`config.mk`:
```
export PLATFORM = ihp-sg13g2
export DESIGN_NAME = rat_operand_fetch
export DESIGN_NICKNAME = d
export VERILOG_FILES = /design/src/rtl/ooo_pkg.sv /design/src/rtl/operand_resolve.sv /design/src/rtl/rat_operand_fetch.sv
export SDC_FILE = /design/constraint.sdc
export NUM_CORES = 1
export LEC_CHECK = 0
export BUFFER_PORTS_ARGS = -buffer_cell sg13g2_buf_2
export CAP_MARGIN = 20
export CORE_MARGIN = 20
export CORE_UTILIZATION = 25
export DETAILED_ROUTE_END_ITERATION = 16
export PLACE_DENSITY = 0.45
export SKIP_CTS_REPAIR_TIMING = 1
export SLEW_MARGIN = 20
export SYNTH_ARGS = -nofsm -noshare
export SYNTH_HDL_FRONTEND = slang
export SYNTH_SLANG_ARGS = --single-unit
```
`constraint.sdc`:
```
create_clock -name clk -period 1.81 [get_ports clk]
set_input_delay 0.362 -clock clk [delete_from_list [all_inputs] [get_ports clk]]
set_output_delay 0.362 -clock clk [all_outputs]
set_load 0.03 [all_outputs]
```
`src/rtl/ooo_pkg.sv`:
```
// Shared out-of-order core types: operand record, fetch entry and buffer state.
// Also holds the CDB match helper used by capture-time resolve and held-entry snoop.
package ooo_pkg;

  localparam int OOO_BITWIDTH = 32;
  localparam int OOO_RF_DEPTH = 32;
  localparam int OOO_RS_DEPTH = 32;
  localparam int OOO_RW       = $clog2(OOO_RF_DEPTH);
  localparam int OOO_TW       = $clog2(OOO_RS_DEPTH);

  typedef struct packed {
    logic                    busy;
    logic [OOO_TW-1:0]       tag;
    logic [OOO_BITWIDTH-1:0] value;
  } operand_t;

  typedef struct packed {
    operand_t op1;
    operand_t op2;
  } fetch_entry_t;

  typedef enum logic [1:0] {
    EMPTY = 2'd0,
    ONE   = 2'd1,
    FULL  = 2'd2
  } state_t;

  // A waiting operand whose producer broadcasts this cycle becomes ready with the result.
  function automatic operand_t cdb_snoop(input operand_t op, input logic cdb_v,
                                         input logic [OOO_TW-1:0] cdb_t,
                                         input logic [OOO_BITWIDTH-1:0] cdb_val);
    operand_t r;
    r = op;
    if (op.busy && cdb_v && (op.tag == cdb_t)) begin
      r.busy  = 1'b0;
      r.value = cdb_val;
    end
    return r;
  endfunction

endpackage

```
`src/rtl/operand_resolve.sv`:
```
// Combinational resolve of one source operand: x0 forcing, RAT read,
// optional same-cycle rename-write bypass (RAT_WRITE_BYPASS_EN), then CDB merge.
module operand_resolve
  import ooo_pkg::*;
(
  input  logic [OOO_RW-1:0]       rs_i,
  input  logic                    rat_busy_i,
  input  logic [OOO_TW-1:0]       rat_tag_i,
  input  logic [OOO_BITWIDTH-1:0] rat_value_i,
`ifdef RAT_WRITE_BYPASS_EN
  input  logic                    rat_wen_i,
  input  logic [OOO_RW-1:0]       rat_wrd_i,
  input  logic [OOO_TW-1:0]       rat_wtag_i,
`endif
  input  logic                    cdb_valid_i,
  input  logic [OOO_TW-1:0]       cdb_tag_i,
  input  logic [OOO_BITWIDTH-1:0] cdb_value_i,
  output operand_t                op_o
);

  operand_t rd;

  // Build the raw read, then let a same-cycle broadcast resolve it.
  always_comb begin
    rd = '0;
    if (rs_i != '0) begin
      rd.busy  = rat_busy_i;
      rd.tag   = rat_tag_i;
      rd.value = rat_value_i;
`ifdef RAT_WRITE_BYPASS_EN
      // An older instruction renaming this register in the same cycle wins over the stale read.
      if (rat_wen_i && (rat_wrd_i == rs_i)) begin
        rd.busy = 1'b1;
        rd.tag  = rat_wtag_i;
      end
`endif
    end
    op_o = cdb_snoop(rd, cdb_valid_i, cdb_tag_i, cdb_value_i);
  end

endmodule

```
`src/rtl/rat_operand_fetch.sv`:
```
// Dispatch-side RAT read port: resolves rs1/rs2 into {busy, tag, value} and holds
// results in a 2-entry head/skid buffer that keeps snooping the CDB until consumed.
// Optional feature macro: RAT_WRITE_BYPASS_EN (same-cycle rename-write bypass).
module rat_operand_fetch
  import ooo_pkg::*;
#(
  parameter int BITWIDTH = 32,
  parameter int RF_DEPTH = 32,
  parameter int RS_DEPTH = 32,
  localparam int RW = $clog2(RF_DEPTH),
  localparam int TW = $clog2(RS_DEPTH)
) (
  input  logic                clk,
  input  logic                rst,
  input  logic                flush,
  input  logic                req_valid,
  output logic                req_ready,
  input  logic [RW-1:0]       req_rs1,
  input  logic [RW-1:0]       req_rs2,
  output logic [RW-1:0]       rat_raddr1,
  output logic [RW-1:0]       rat_raddr2,
  input  logic                rat_busy1,
  input  logic [TW-1:0]       rat_tag1,
  input  logic [BITWIDTH-1:0] rat_value1,
  input  logic                rat_busy2,
  input  logic [TW-1:0]       rat_tag2,
  input  logic [BITWIDTH-1:0] rat_value2,
`ifdef RAT_WRITE_BYPASS_EN
  input  logic                rat_wen,
  input  logic [RW-1:0]       rat_wrd,
  input  logic [TW-1:0]       rat_wtag,
`endif
  input  logic                cdb_valid,
  input  logic [TW-1:0]       cdb_tag,
  input  logic [BITWIDTH-1:0] cdb_value,
  output logic                out_valid,
  input  logic                out_ready,
  output logic                out_op1_busy,
  output logic [TW-1:0]       out_op1_tag,
  output logic [BITWIDTH-1:0] out_op1_value,
  output logic                out_op2_busy,
  output logic [TW-1:0]       out_op2_tag,
  output logic [BITWIDTH-1:0] out_op2_value
);

  state_t       state_q, state_d;
  fetch_entry_t head_q, head_d;
  fetch_entry_t skid_q, skid_d;
  fetch_entry_t new_entry;
  fetch_entry_t head_snp, skid_snp;
  logic         push, pop;

  assign rat_raddr1 = req_rs1;
  assign rat_raddr2 = req_rs2;

  operand_resolve u_res1 (
    .rs_i        (req_rs1),
    .rat_busy_i  (rat_busy1),
    .rat_tag_i   (rat_tag1),
    .rat_value_i (rat_value1),
`ifdef RAT_WRITE_BYPASS_EN
    .rat_wen_i   (rat_wen),
    .rat_wrd_i   (rat_wrd),
    .rat_wtag_i  (rat_wtag),
`endif
    .cdb_valid_i (cdb_valid),
    .cdb_tag_i   (cdb_tag),
    .cdb_value_i (cdb_value),
    .op_o        (new_entry.op1)
  );

  operand_resolve u_res2 (
    .rs_i        (req_rs2),
    .rat_busy_i  (rat_busy2),
    .rat_tag_i   (rat_tag2),
    .rat_value_i (rat_value2),
`ifdef RAT_WRITE_BYPASS_EN
    .rat_wen_i   (rat_wen),
    .rat_wrd_i   (rat_wrd),
    .rat_wtag_i  (rat_wtag),
`endif
    .cdb_valid_i (cdb_valid),
    .cdb_tag_i   (cdb_tag),
    .cdb_value_i (cdb_value),
    .op_o        (new_entry.op2)
  );

  assign req_ready = rst & (state_q != FULL) & ~flush;
  assign out_valid = (state_q != EMPTY);
  assign push      = req_valid & req_ready;
  assign pop       = out_valid & out_ready;

  // Held entries pick up any matching broadcast whether or not they move this cycle.
  always_comb begin
    head_snp.op1 = cdb_snoop(head_q.op1, cdb_valid, cdb_tag, cdb_value);
    head_snp.op2 = cdb_snoop(head_q.op2, cdb_valid, cdb_tag, cdb_value);
    skid_snp.op1 = cdb_snoop(skid_q.op1, cdb_valid, cdb_tag, cdb_value);
    skid_snp.op2 = cdb_snoop(skid_q.op2, cdb_valid, cdb_tag, cdb_value);
  end

  // Next-state and buffer movement; flush dominates push/pop.
  always_comb begin
    state_d = state_q;
    head_d  = head_snp;
    skid_d  = skid_snp;
    if (flush) begin
      state_d = EMPTY;
    end else begin
      unique case (state_q)
        EMPTY: if (push) begin
          head_d  = new_entry;
          state_d = ONE;
        end
        ONE: begin
          if (push && pop) begin
            head_d = new_entry;
          end else if (push) begin
            skid_d  = new_entry;
            state_d = FULL;
          end else if (pop) begin
            state_d = EMPTY;
          end
        end
        FULL: if (pop) begin
          head_d  = skid_snp;
          state_d = ONE;
        end
        default: state_d = EMPTY;
      endcase
    end
  end

  // State and entry registers; reset clears everything so out_* read as zero.
  always_ff @(posedge clk) begin
    if (!rst) begin
      state_q <= EMPTY;
      head_q  <= '0;
      skid_q  <= '0;
    end else begin
      state_q <= state_d;
      head_q  <= head_d;
      skid_q  <= skid_d;
    end
  end

  assign out_op1_busy  = head_q.op1.busy;
  assign out_op1_tag   = head_q.op1.tag;
  assign out_op1_value = head_q.op1.value;
  assign out_op2_busy  = head_q.op2.busy;
  assign out_op2_tag   = head_q.op2.tag;
  assign out_op2_value = head_q.op2.value;

endmodule
```
==> results of run 1 <==
[cells in the mapped netlist (all sizes together)]
cell type  instances
or2                4
or4                1
a21oi            100
mux2              94
nand2            109
nand2b             4
a221oi            12
and3              98
and4               2
nor2b              4
nand3            170
a22oi             11
xnor2             11
dfrbpq           154
a21o              32
buf              205
and2               3
inv               43
nor4               7
nor2              30
nor3              80
nand3b             2
nand4             99
o21ai            165
xor2              18
tiehi              1
[critical path, delay by kind of cell]
family	cells	cell delay, ns
buf+inv	6	0.67
simple gates	4	0.49
mux	1	0.15
[registers in the layout, summed over array words and instances, names as in the netlist]
name,count
out_op1_busy,1
out_op1_tag,5
out_op1_value,32
out_op2_busy,1
out_op2_tag,5
out_op2_value,32
skid_q,76
state_q,2
[per-layer routing]
metal / track usage (%) / part of all wire (%)
Metal5: 0 / 0.0058
Metal4: 0.176 / 3.4
Metal3: 14.1 / 48
Metal2: 18.7 / 49
[per-stage QoR]
step           hold slack [ns]  TNS (ns)  util (%)  std cells  total power, W
2_1_floorplan            0.288         0         -       1612         0.00534
3_3_place_gp             0.307         0      29.9       1890         0.00581
3_5_place_dp             0.320  -0.00853      29.9       1891         0.00581
4_1_cts                  0.187         0      32.6       1946          0.0113
5_1_grt                  0.205         0      32.6       1946          0.0116
6_report                 0.231         0      32.6       1946          0.0112
[power groups by stage]
stage / Clock, W / Combinational [W] / Sequential [W]
after CTS: 0.00552 / 0.000994 / 0.00479
after detailed placement: 0 / 0.000992 / 0.00482
after global placement: 0 / 0.000989 / 0.00482
after global routing: 0.00568 / 0.00109 / 0.00479
after floorplan: 0 / 0.000464 / 0.00488
final: 0.00546 / 0.000991 / 0.00478
[area by class of cell]
type / instances / area (um2) / area share, %
Multi-Input combinational cell: 1056 / 11200 / 41.2
Sequential cell: 154 / 7540 / 27.8
Timing Repair Buffer: 484 / 4810 / 17.7
Clock buffer: 49 / 2220 / 8.18
Tie cell: 154 / 1120 / 4.11
Inverter: 43 / 234 / 0.861
Clock inverter: 6 / 32.7 / 0.120
[worst max-delay path by stage]
| stage | start | endpoint | depth (start not counted) |
|---|---|---|---|
| after floorplan | cdb_tag[1] | out_op2_value[26]$_SDFF_PN0_ | 9 |
| after global placement | cdb_tag[4] | out_op1_value[1]$_SDFF_PN0_ | 9 |
| after detailed placement | flush | out_op2_value[8]$_SDFF_PN0_ | 11 |
| after CTS | state_q[0]$_SDFFE_PP0P_ | out_op2_value[8]$_SDFF_PN0_ | 10 |
| after global routing | state_q[1]$_SDFFE_PP0P_ | out_op1_value[2]$_SDFF_PN0_ | 7 |
| final | flush | out_op2_value[8]$_SDFF_PN0_ | 11 |
[cell families after synthesis]
| logic type | Yosys count | synth area share (%) |
|---|---|---|
| and+or+nand+nor | 613 | 28.4 |
| AOI/OAI and AO/OA | 320 | 14.7 |
| buffers and inverters | 248 | 10.9 |
| DFF | 154 | 35.8 |
| muxes | 94 | 8.10 |
| xor gates and xnor gates | 29 | 2.00 |
| other | 1 | 0.0345 |
==> results.md, run 1 <==
- Status: finished, violations left
- Failing checks: max-fanout violations
- Commonest non-fill, non-tap cell in the layout: buf_2
- Cell Area, Synth: ~21000 um2
- Iter 0 DRT Violations: 608
- Fillers: 5640
- Synth cell types: 35
- Total grt overflow: 0
- Die ar.: 109000 um2
- Worst skew pair latency: 0.32 ns
- Die W: roughly 330 um
- Placement Cell Area: 24900 um2
- Syn_area_per_cell: 14.4 um2
- Hold depth: 2
- Max-Cap Viols: 0
- Initial antenna violation count: 0
- Total leakage power: about 3600 nW
- Worst reg2reg path startpoint: state_q[0]$_SDFFE_PP0P_
- Startpoint Class: input pin
- GRT Resource Usage Total: about 8.2%
- Finish-stage setup viols: 0
- Period minus WS final: approximately 1.5 ns
- #FFs+latches synth: between 150 and 200
- Peak VDD IR: between 8 and 9 mV
- Metal2 WL: about 33 mm
- CP required: 2.00 ns
- Power density over the cells: roughly 410 nW/um2
- Slowest cell on the critical path: nand2b_1
- Area contributors post-synth: dfrbpq_1 (36%), mux2_1 (8.1%), nand3_1 (7.3%)
- Routed Metal4 length: 2.32 mm
- Placer Congestion: roughly 0.55
- Max-fanout violation count: 1
- Crit-path cells: buf_2 -> nand2b_1 -> nor4_2 -> buf_8 -> buf_8 -> buf_8 -> buf_1 -> buf_1 -> nand2_1 -> mux2_1 -> nand4_1
- Crit path max fanout: 8
- Worst setup margin: around 0.32 ns
- Crit share post-route: approximately 80%
- Final Max Tran Viols: 0
- Well Taps: 0
- Vias in the first global route: around 13000
- Final ANT Viol Nets: 0
- Fmax: around 670 MHz
- Share of the synthesized area in the top cell type: a little over a third
- DR pass1 iterations: 4
- Comb pwr share: under 10%
- Dominant cell type by area after synthesis: dfrbpq_1
- Clock transition at the registers of the reported paths: ~0.02 ns
- Largest net degree at the start of global routing: 17
- Metal3 Wirelength: 32.9 mm
- Internal Power: roughly 0.009 W
- Vias after detailed routing: 12235
- Synth warn: 1
- Detailed Place HPWL: about 56 mm
- Clk root buf: buf_16
- Worst slew margin: approximately 79%
- Worst Setup End Kind: flip-flop
- Hold Crit Start: out_ready
- Critical path arrival: 1.68 ns
- Worst Hold Class: in -> reg
- Io pins: 217
- Residual DRC: 0
- Total CTS buffers: just under 50
- Commonest cells after routing, fill and taps aside: buf_2 (267), nand3_1 (170), o21ai_1 (165), dfrbpq_1 (154), tiehi (154)
- Clock sinks: 154
- Die Ht: 330 um
- Site Rows: 76
- Sequential area share after synthesis: 35.8%
- Fin. Hold Viols: 0
- # diodes: 0
- Vias/cell: approximately 6.3
- Reg power frac: 42.6%
- Worst path most repeated cell: buf_8
- Clock tree buffer depth: 3
- R2r setup slk: about 0.32 ns
- Sw Share: between 10% and 20%
- Initial Util: 25.3%
- R2r worst-path depth: 10
- TritonCTS clock tree: done
- P_sw: between 0.002 and 0.0025 W
- Hold EP: state_q[1]$_SDFFE_PP0P_
- Total wire length: about 69 mm
- Crit path kind: in -> reg
- Clock H-tree levels: 5
- Post-route cell area: about 27000 um2
- Layout area overhead: 29.0%
- Routed length per placed instance: ~35 um
- Core area: about 83000 um2
- Syn Inst Count: roughly 1500
- R2R Path End: out_op2_value[8]$_SDFF_PN0_
- Crit-path max cell delay: roughly 0.20 ns
- Worst Max-Slew Pin Slew: 0.529 ns
- Pre-CTS WS: -0.00853 ns
- Worst Skew: 0.0215 ns
- First-pass GRT wire length: between 90 and 100 mm
- Port Buf Inserts: between 200 and 250
- Nets@finish: slightly above 2000
- RSZ-0062 raised after global routing: false
- Share of cells above drive strength 1: roughly 20%
- Clock Power Share: between 40% and 50%
Note: power is estimated with default switching activity, not from simulation.
==> run 2, diff against run 1 <==
--- a/config.mk
+++ b/config.mk
@@ -5,12 +5,13 @@
 export SDC_FILE = /design/constraint.sdc
 export NUM_CORES = 1
 export LEC_CHECK = 0
+export ABC_AREA = 1
 export BUFFER_PORTS_ARGS = -buffer_cell sg13g2_buf_2
 export CAP_MARGIN = 20
 export CORE_MARGIN = 20
 export CORE_UTILIZATION = 25
 export DETAILED_ROUTE_END_ITERATION = 16
-export PLACE_DENSITY = 0.45
+export PLACE_DENSITY = 0.47
 export SKIP_CTS_REPAIR_TIMING = 1
 export SLEW_MARGIN = 20
 export SYNTH_ARGS = -nofsm -noshare
==> constraint.sdc (replaced) <==
create_clock -name clk -period 1.35 [get_ports clk]
set_input_delay 0.27 -clock clk [delete_from_list [all_inputs] [get_ports clk]]
set_output_delay 0.27 -clock clk [all_outputs]
set_load 0.03 [all_outputs]
==> run 2 against run 1 <==
Against the previous run: sequential power grew 32%; largest cell class unchanged; worst hold slack got worse by 0.038 ns; die area shrank 7.1%; core utilization is 5.9 points higher; the run ends with max-fanout violations, negative setup slack unresolved; via count shrank 0.23%; global-route usage down 0.088 points; highest routed layer unchanged.
==> results.md, run 2 <==
- Final Max Tran Viols: 0 (unchanged)
- Status: finished, violations left (unchanged)
- Total CTS buffers: 49 (unchanged)
- Top reg by flops: skid_q (unchanged)
- Vias in the first global route: 12649 (was 12537)
- Worst slew margin: 89.9% (was 78.9%)
- Iter 0 DRT Violations: 554 (was 608)
- Failing checks: max-fanout violations, negative setup slack (was max-fanout violations)
- Fillers: 5021 (was 5640)
- Metal2 WL: 33.2 mm (was 33.3 mm)
- Dpl cells: 2184 (was 1891)
- Crit share post-route: 107%
- Worst reg2reg path startpoint: skid_q[70]$_SDFFE_PN0P_ (was state_q[0]$_SDFFE_PP0P_)
- Clock sinks: 154 (unchanged)
- Nets@finish: 2398 (was 2071)
- Worst Setup EP: out_op1_value[21]$_SDFF_PN0_ (was out_op2_value[8]$_SDFF_PN0_)
- Total wire length: 63.8 mm (was 68.5 mm)
- Clk root buf: buf_16 (unchanged)
- Worst setup margin: -0.0950 ns (was 0.318 ns)
- #FFs+latches synth: 154 (unchanged)
- Max-fanout violation count: 1 (unchanged)
- Cell Area, Synth: 19400 um2 (was 21100 um2)
- Routed length per placed instance: 28.1 um (was 35.2 um)
- Io pins: 217 (unchanged)
- Share of cells above drive strength 1: 23.5% (was 20.3%)
- Synth top cells by count: nand2_1 (533), nand3_1 (292), dfrbpq_1 (154), o21ai_1 (114), a21oi_1 (91) (was nand3_1 (170), o21ai_1 (165), dfrbpq_1 (154), buf_1 (111), nand2_1 (108))
- Fin. Hold Viols: 0 (unchanged)
- Layout area overhead: 50.7% (was 29.0%)
- Die ar.: 101000 um2 (was 109000 um2)
- Worst skew pair latency: 0.30 ns (was 0.32 ns)
- TritonCTS clock tree: done (unchanged)
- R2R Path End: out_op1_value[21]$_SDFF_PN0_ (was out_op2_value[8]$_SDFF_PN0_)
- Worst Hold Class: in -> reg (unchanged)
- Commonest cells after routing, fill and taps aside: nand2_1 (491), nand3_1 (292), buf_2 (253), buf_1 (232), tiehi (154) (was buf_2 (267), nand3_1 (170), o21ai_1 (165), dfrbpq_1 (154), tiehi (154))
- Port Buf Inserts: 216 (unchanged)
- Placer Congestion: 0.553 (was 0.545)
- CP Depth: 12 (was 11)
- Largest net degree at the start of global routing: 17 (unchanged)
- Worst Max-Slew Pin Slew: 0.252 ns (was 0.529 ns)
- Commonest non-fill, non-tap cell in the layout: nand2_1 (was buf_2)
- Worst path most repeated cell: nand2_1 (was buf_8)
- Residual DRC: 0 (unchanged)
- Most common cell in the netlist: nand2_1 (was nand3_1)
- Vias/cell: 5.37 (was 6.29)
- Dominant cell type by area after synthesis: dfrbpq_1 (unchanged)
- CP delay by family, top: simple AND/OR/NAND/NOR gates (was buffers and inverters)
- Main flop type after synthesis: dfrbpq_1 (unchanged)
- Worst Skew: 0.00423 ns (was 0.0215 ns)
- Die W: 318 um (was 330 um)
- Die Ht: 318 um (was 330 um)
- Core area: 75600 um2 (was 83300 um2)
- Crit-path cells: xnor2_1 -> nand4_1 -> nor4_2 -> buf_4 -> nand2_2 -> buf_8 -> buf_16 -> nand2b_1 -> nand3_1 -> nand2_1 -> nand2_1 -> nand2_1 (was buf_2 -> nand2b_1 -> nor4_2 -> buf_8 -> buf_8 -> buf_8 -> buf_1 -> buf_1 -> nand2_1 -> mux2_1 -> nand4_1)
- Final std cells w/o fill: 2273 (was 1946)
- Power density over the cells: 505 nW/um2 (was 413 nW/um2)
- Max reg flops: 76 (unchanged)
- Syn Inst Count: 1575 (was 1459)
- DR pass1 iterations: 5 (was 4)
- Crit path kind: reg -> reg (was in -> reg)
- Synth cell types: 28 (was 35)
- Metal3 Wirelength: 29.6 mm (was 32.9 mm)
- Syn_area_per_cell: 12.3 um2 (was 14.4 um2)
- Total grt overflow: 0 (unchanged)
- Vias after detailed routing: 12207 (was 12235)
- Crit path max fanout: 8 (unchanged)
- Critical path arrival: 1.62 ns (was 1.68 ns)
- Crit path from: skid_q[70]$_SDFFE_PN0P_ (was flush)
- Crit-path max cell delay: 0.19 ns (was 0.20 ns)
- First-pass GRT wire length: 92.9 mm (was 98.3 mm)
- Max-Cap Viols: 0 (unchanged)
- Well Taps: 0 (unchanged)
- Share of the synthesized area in the top cell type: 39.0% (was 35.8%)
- Site Rows: 72 (was 76)
- Period minus WS final: roughly 1.4 ns
- Finish-stage setup viols: 97 (was 0)
- Clock tree buffer depth: 3 (unchanged)
- Final ANT Viol Nets: 0 (unchanged)
- Placement Cell Area: 25800 um2 (was 24900 um2)
- GRT Resource Usage Total: 8.07% (was 8.16%)
- CP required: 1.53 ns (was 2.00 ns)
- Critical path buffers and inverters: 3 (was 6)
- Clock H-tree levels: 5 (unchanged)
- Fmax: 692 MHz
- Detailed Place HPWL: 51.1 mm (was 55.7 mm)
- Initial Util: 25.6% (was 25.3%)
- Peak VDD IR: 24.2 mV (was 8.19 mV)
- # diodes: 0 (unchanged)
- RSZ-0062 raised after global routing: true (was false)
- Routed Metal4 length: 1.03 mm (was 2.32 mm)
- Area contributors post-synth: dfrbpq_1 (39%), nand2_1 (20%), nand3_1 (14%) (was dfrbpq_1 (36%), mux2_1 (8.1%), nand3_1 (7.3%))
- Total leakage power: 3080 nW (was 3650 nW)
- Sum Neg Setup Slack: -3.61 ns (was 0 ns)
- Initial antenna violation count: 0 (unchanged)
- Startpoint Class: flip-flop (was input pin)
- Post-route cell area: 29200 um2 (was 27200 um2)
- R2r setup slk: -0.1 ns (was 0.32 ns)
- Sequential area share after synthesis: 39.0% (was 35.8%)
- Pre-CTS WS: -0.548 ns (was -0.00853 ns)
- Worst hold margin: 0.193 ns (was 0.231 ns)
- R2r worst-path depth: 12 (was 10)
- Synth warn: 1 (unchanged)
- Worst Setup End Kind: flip-flop (unchanged)
- Slowest cell on the critical path: dfrbpq_2 (was nand2b_1)
- Clock transition at the registers of the reported paths: 0.02 ns (about the same)
==> run 2: kinds of logic after synthesis <==
| family | count (synthesis) | synth area share, % |
|---|---|---|
| AND/OR/NAND/NOR | 986 | 41.1 |
| AO/OA/AOI/OAI | 218 | 10.6 |
| buffers and inverters | 206 | 8.57 |
| flip-flops | 154 | 39.0 |
| XOR/XNOR | 10 | 0.750 |
| other | 1 | 0.0375 |
==> run 2: worst register-to-register path, stage by stage, from the launching register on <==
cell and delay [ns]:
dfrbpq_2 0.19, xnor2_1 0.09, nand4_1 0.14, nor4_2 0.18
buf_4 0.15, nand2_2 0.09, buf_8 0.12, buf_16 0.09
nand2b_1 0.06, nand3_1 0.08, nand2_1 0.06, nand2_1 0.06
nand2_1 0.04
==> run 2: area by class of cell <==
cell class | count | area (um2) | area share, %
Multi-Input combinational cell | 1214 | 10300 | 35.5
Tie cell | 154 | 1120 | 3.83
Clock buffer | 49 | 2220 | 7.62
Clock inverter | 6 | 32.7 | 0.112
Timing Repair Buffer | 631 | 7520 | 25.8
Inverter | 65 | 377 | 1.29
Sequential cell | 154 | 7550 | 25.9
==> run 2: worst min path at each step <==
| stage | start | to | cells past startpoint |
|---|---|---|---|
| 2_1_floorplan | skid_q[74]$_SDFFE_PN0P_ | skid_q[74]$_SDFFE_PN0P_ | 2 |
| 3_3_place_gp | skid_q[74]$_SDFFE_PN0P_ | skid_q[74]$_SDFFE_PN0P_ | 2 |
| 3_5_place_dp | skid_q[74]$_SDFFE_PN0P_ | skid_q[74]$_SDFFE_PN0P_ | 2 |
| 4_1_cts | rat_tag2[0] | skid_q[32]$_SDFFE_PN0P_ | 3 |
| 5_1_grt | rat_tag2[0] | skid_q[32]$_SDFFE_PN0P_ | 3 |
| 6_report | rat_tag2[0] | skid_q[32]$_SDFFE_PN0P_ | 3 |
==> run 2: where the power goes <==
part	switching [W]	internal, W
Combinational	0.000671	0.000448
Sequential	0.0000214	0.00626
Clock	0.00204	0.00527
==> run 2: per-layer routing <==
layer   vias to the layer above  share of wire [%]  GRT usage [%]
Metal1                     6518                  -              -
Metal2                     5504                 52           18.9
Metal4                        4                1.6         0.0125
Metal3                      181                 46           13.9
Metal5                        -              0.060              0
==> run 2: per-stage QoR <==
step           utilization (%)  power (W)
6_report                  38.6     0.0147
5_1_grt                   38.6     0.0151
4_1_cts                   37.1     0.0147
3_5_place_dp              34.1    0.00741
3_3_place_gp              34.1    0.00741
2_1_floorplan                -    0.00686
==> run 3, diff against run 2 <==
--- a/config.mk
+++ b/config.mk
@@ -13,6 +13,7 @@
 export DETAILED_ROUTE_END_ITERATION = 16
 export PLACE_DENSITY = 0.47
 export SKIP_CTS_REPAIR_TIMING = 1
+export SKIP_LAST_GASP = 1
 export SLEW_MARGIN = 20
 export SYNTH_ARGS = -nofsm -noshare
 export SYNTH_HDL_FRONTEND = slang
==> run 3 against run 2 <==
Against the previous run: the flow still finishes with violations (max-fanout violations, negative setup slack); first-iteration DRC count rose by 6.7%; highest routed layer unchanged; cell count unchanged; clock power about the same; via count barely moved; sequential power is essentially flat; setup slack lost 0.013 ns; register-to-register slack about the same; sequential cell count did not move.
==> results.md, run 3 (same netlist as run 2, synthesis figures left out) <==
- Status: finished, violations left (unchanged)
- Failing checks: max-fanout violations, negative setup slack (unchanged)
- R2R Path End: out_op1_value[21]$_SDFF_PN0_ (unchanged)
- Area taken by multi-input logic gates: 10300 um2 (about the same)
- Nets@finish: 2398 (unchanged)
- Site Rows: 72 (unchanged)
- Total CTS buffers: 49 (unchanged)
- First-pass GRT wire length: 92.9 mm (unchanged)
- Crit-path cells: xnor2_1 -> nand4_1 -> nor4_2 -> buf_4 -> nand2_2 -> buf_8 -> buf_16 -> nand2b_1 -> nand3_1 -> nand2_1 -> nand2_1 -> nand2_1 (unchanged)
- Worst Hold Class: in -> reg (unchanged)
- Worst hold margin: 0.193 ns (about the same)
- Die W: 318 um (unchanged)
- Worst Setup End Kind: flip-flop (unchanged)
- Initial antenna violation count: 0 (unchanged)
- Internal Power: 0.0120 W (about the same)
- Clock Power Share: 49.7% (about the same)
- Placer Congestion: 0.553 (unchanged)
- CP delay by family, top: simple AND/OR/NAND/NOR gates (unchanged)
- Clock transition at the registers of the reported paths: 0.02 ns (about the same)
- Fmax: 686 MHz (was 692 MHz)
- Vias after detailed routing: 12196 (was 12207)
- Routed length per placed instance: 28.1 um (about the same)
- Placement Cell Area: 25800 um2 (unchanged)
- Period minus WS final: 1.46 ns (was 1.45 ns)
- Util after Layout: 38.5% (was 38.6%)
- Max reg flops: 76 (unchanged)
- Clk root buf: buf_16 (unchanged)
- Dpl cells: 2184 (unchanged)
- Register area: 7550 um2 (unchanged)
- R2r setup slk: -0.11 ns (was -0.1 ns)
- Share of cells above drive strength 1: 23.1% (was 23.5%)
- Sum Neg Setup Slack: -4.53 ns (was -3.61 ns)
- Final ANT Viol Nets: 0 (unchanged)
- Total wire length: 63.8 mm (about the same)
- Post-route cell area: 29100 um2 (was 29200 um2)
- Reg power frac: 42.7% (about the same)
- Fillers: 5032 (was 5021)
- Sw Share: 18.6% (about the same)
- RSZ-0062 raised after global routing: true (unchanged)
- Residual DRC: 0 (unchanged)
- Initial Util: 25.6% (unchanged)
- Core area: 75600 um2 (unchanged)
- Commonest non-fill, non-tap cell in the layout: nand2_1 (unchanged)
- Hold Crit Start: rat_tag2[0] (unchanged)
- GRT Resource Usage Total: 8.07% (unchanged)
- Layout area overhead: 50.4% (was 50.7%)
- Vias in the first global route: 12649 (unchanged)
- Fin. Hold Viols: 0 (unchanged)
- Crit path max fanout: 8 (unchanged)
- Critical path buffers and inverters: 3 (unchanged)
- R2r worst-path depth: 12 (unchanged)
- Max-fanout violation count: 1 (unchanged)
- Peak VDD IR: 24.2 mV (about the same)
- TritonCTS clock tree: done (unchanged)
- Finish-stage setup viols: 103 (was 97)
- Die ar.: 101000 um2 (unchanged)
- Final std cells w/o fill: 2273 (unchanged)
- Startpoint Class: flip-flop (unchanged)
- DR pass1 iterations: 5 (unchanged)
- Top reg by flops: skid_q (unchanged)
- Port Buf Inserts: 216 (unchanged)
- Worst setup margin: -0.108 ns (was -0.0950 ns)
- Largest net degree at the start of global routing: 17 (unchanged)
- Hold EP: skid_q[32]$_SDFFE_PN0P_ (unchanged)
- Clock tree buffer depth: 3 (unchanged)
- Worst Skew: 0.00432 ns (was 0.00423 ns)
- Crit path kind: reg -> reg (unchanged)
- Power density over the cells: 505 nW/um2 (about the same)
- Final Max Tran Viols: 0 (unchanged)
- Iter 0 DRT Violations: 591 (was 554)
- Max-Cap Viols: 0 (unchanged)
- Hold depth: 3 (unchanged)
- Crit-path max cell delay: 0.19 ns (about the same)
- Well Taps: 0 (unchanged)
- Commonest cells after routing, fill and taps aside: nand2_1 (498), nand3_1 (292), buf_2 (252), buf_1 (233), tiehi (154) (was nand2_1 (491), nand3_1 (292), buf_2 (253), buf_1 (232), tiehi (154))
- Crit share post-route: 108% (was 107%)
- Clock H-tree levels: 5 (unchanged)
- CP required: 1.53 ns (about the same)
- P_sw: 0.00273 W (about the same)
- Io pins: 217 (unchanged)
- Worst skew pair latency: 0.30 ns (about the same)
- Slowest cell on the critical path: dfrbpq_2 (unchanged)
- Critical path arrival: 1.63 ns (was 1.62 ns)
- Worst reg2reg path startpoint: skid_q[70]$_SDFFE_PN0P_ (unchanged)
- Die Ht: 318 um (unchanged)
- Total grt overflow: 0 (unchanged)
- Vias/cell: 5.37 (about the same)
- Detailed Place HPWL: 51.1 mm (unchanged)
- Worst slew margin: 90.0% (was 89.9%)
- Total leakage power: 3080 nW (about the same)
- Worst Max-Slew Pin Slew: 0.250 ns (was 0.252 ns)
- Clock sinks: 154 (unchanged)
- Worst path most repeated cell: nand2_1 (unchanged)
- Comb pwr share: 7.6% (about the same)
- # diodes: 0 (unchanged)
[run 3: cell type report]
cell class                      instances  share of cell area [%]
Clock inverter                          6                   0.112
Tie cell                              154                    3.84
Inverter                               65                    1.30
Sequential cell                       154                    25.9
Timing Repair Buffer                  631                    25.8
Multi-Input combinational cell       1214                    35.4
Clock buffer                           49                    7.63
[run 3: tightest hold or removal path: stages]
cell and delay (ns):
buf_2 0.06, nand2_1 0.06, a21oi_1 0.07
[run 3: how the worst max path moves through the flow]
stage,to,cells past startpoint,slack (ns),startpoint
after floorplan,out_op1_value[16]$_SDFF_PN0_,16,-0.13,rst
after detailed placement,out_op2_value[2]$_SDFF_PN0_,15,-0.55,cdb_tag[2]
after CTS,out_op2_value[2]$_SDFF_PN0_,13,-0.29,skid_q[34]$_SDFFE_PN0P_
after global routing,out_op2_value[2]$_SDFF_PN0_,13,-0.23,skid_q[34]$_SDFFE_PN0P_
final,out_op1_value[21]$_SDFF_PN0_,12,-0.11,skid_q[70]$_SDFFE_PN0P_
after global placement,out_op2_value[7]$_SDFF_PN0_,17,-0.34,req_rs2[0]
[run 3: per-layer routing]
layer   GRT usage [%]  routed length [um]  vias up
Metal3           13.9               29600      179
Metal1              -                   -     6516
Metal4         0.0125                1030        4
Metal5              0                  38        -
Metal2           18.9               33200     5497
[run 3: per-stage QoR]
step	worst slack (ns)	total power, W
finish	-0.108	0.0147
global route	-0.226	0.0151
CTS	-0.291	0.0147
detailed placement	-0.548	0.00741
global placement	-0.338	0.00741
floorplan	-0.125	0.00686
[run 3: power by group through the flow]
stage	registers, W	logic [W]	clock network, W
6_report	0.00629	0.00111	0.00731
5_1_grt	0.00629	0.00122	0.00759
4_1_cts	0.00629	0.00109	0.00737
3_5_place_dp	0.00633	0.00108	0
3_3_place_gp	0.00633	0.00108	0
2_1_floorplan	0.00637	0.000485	0
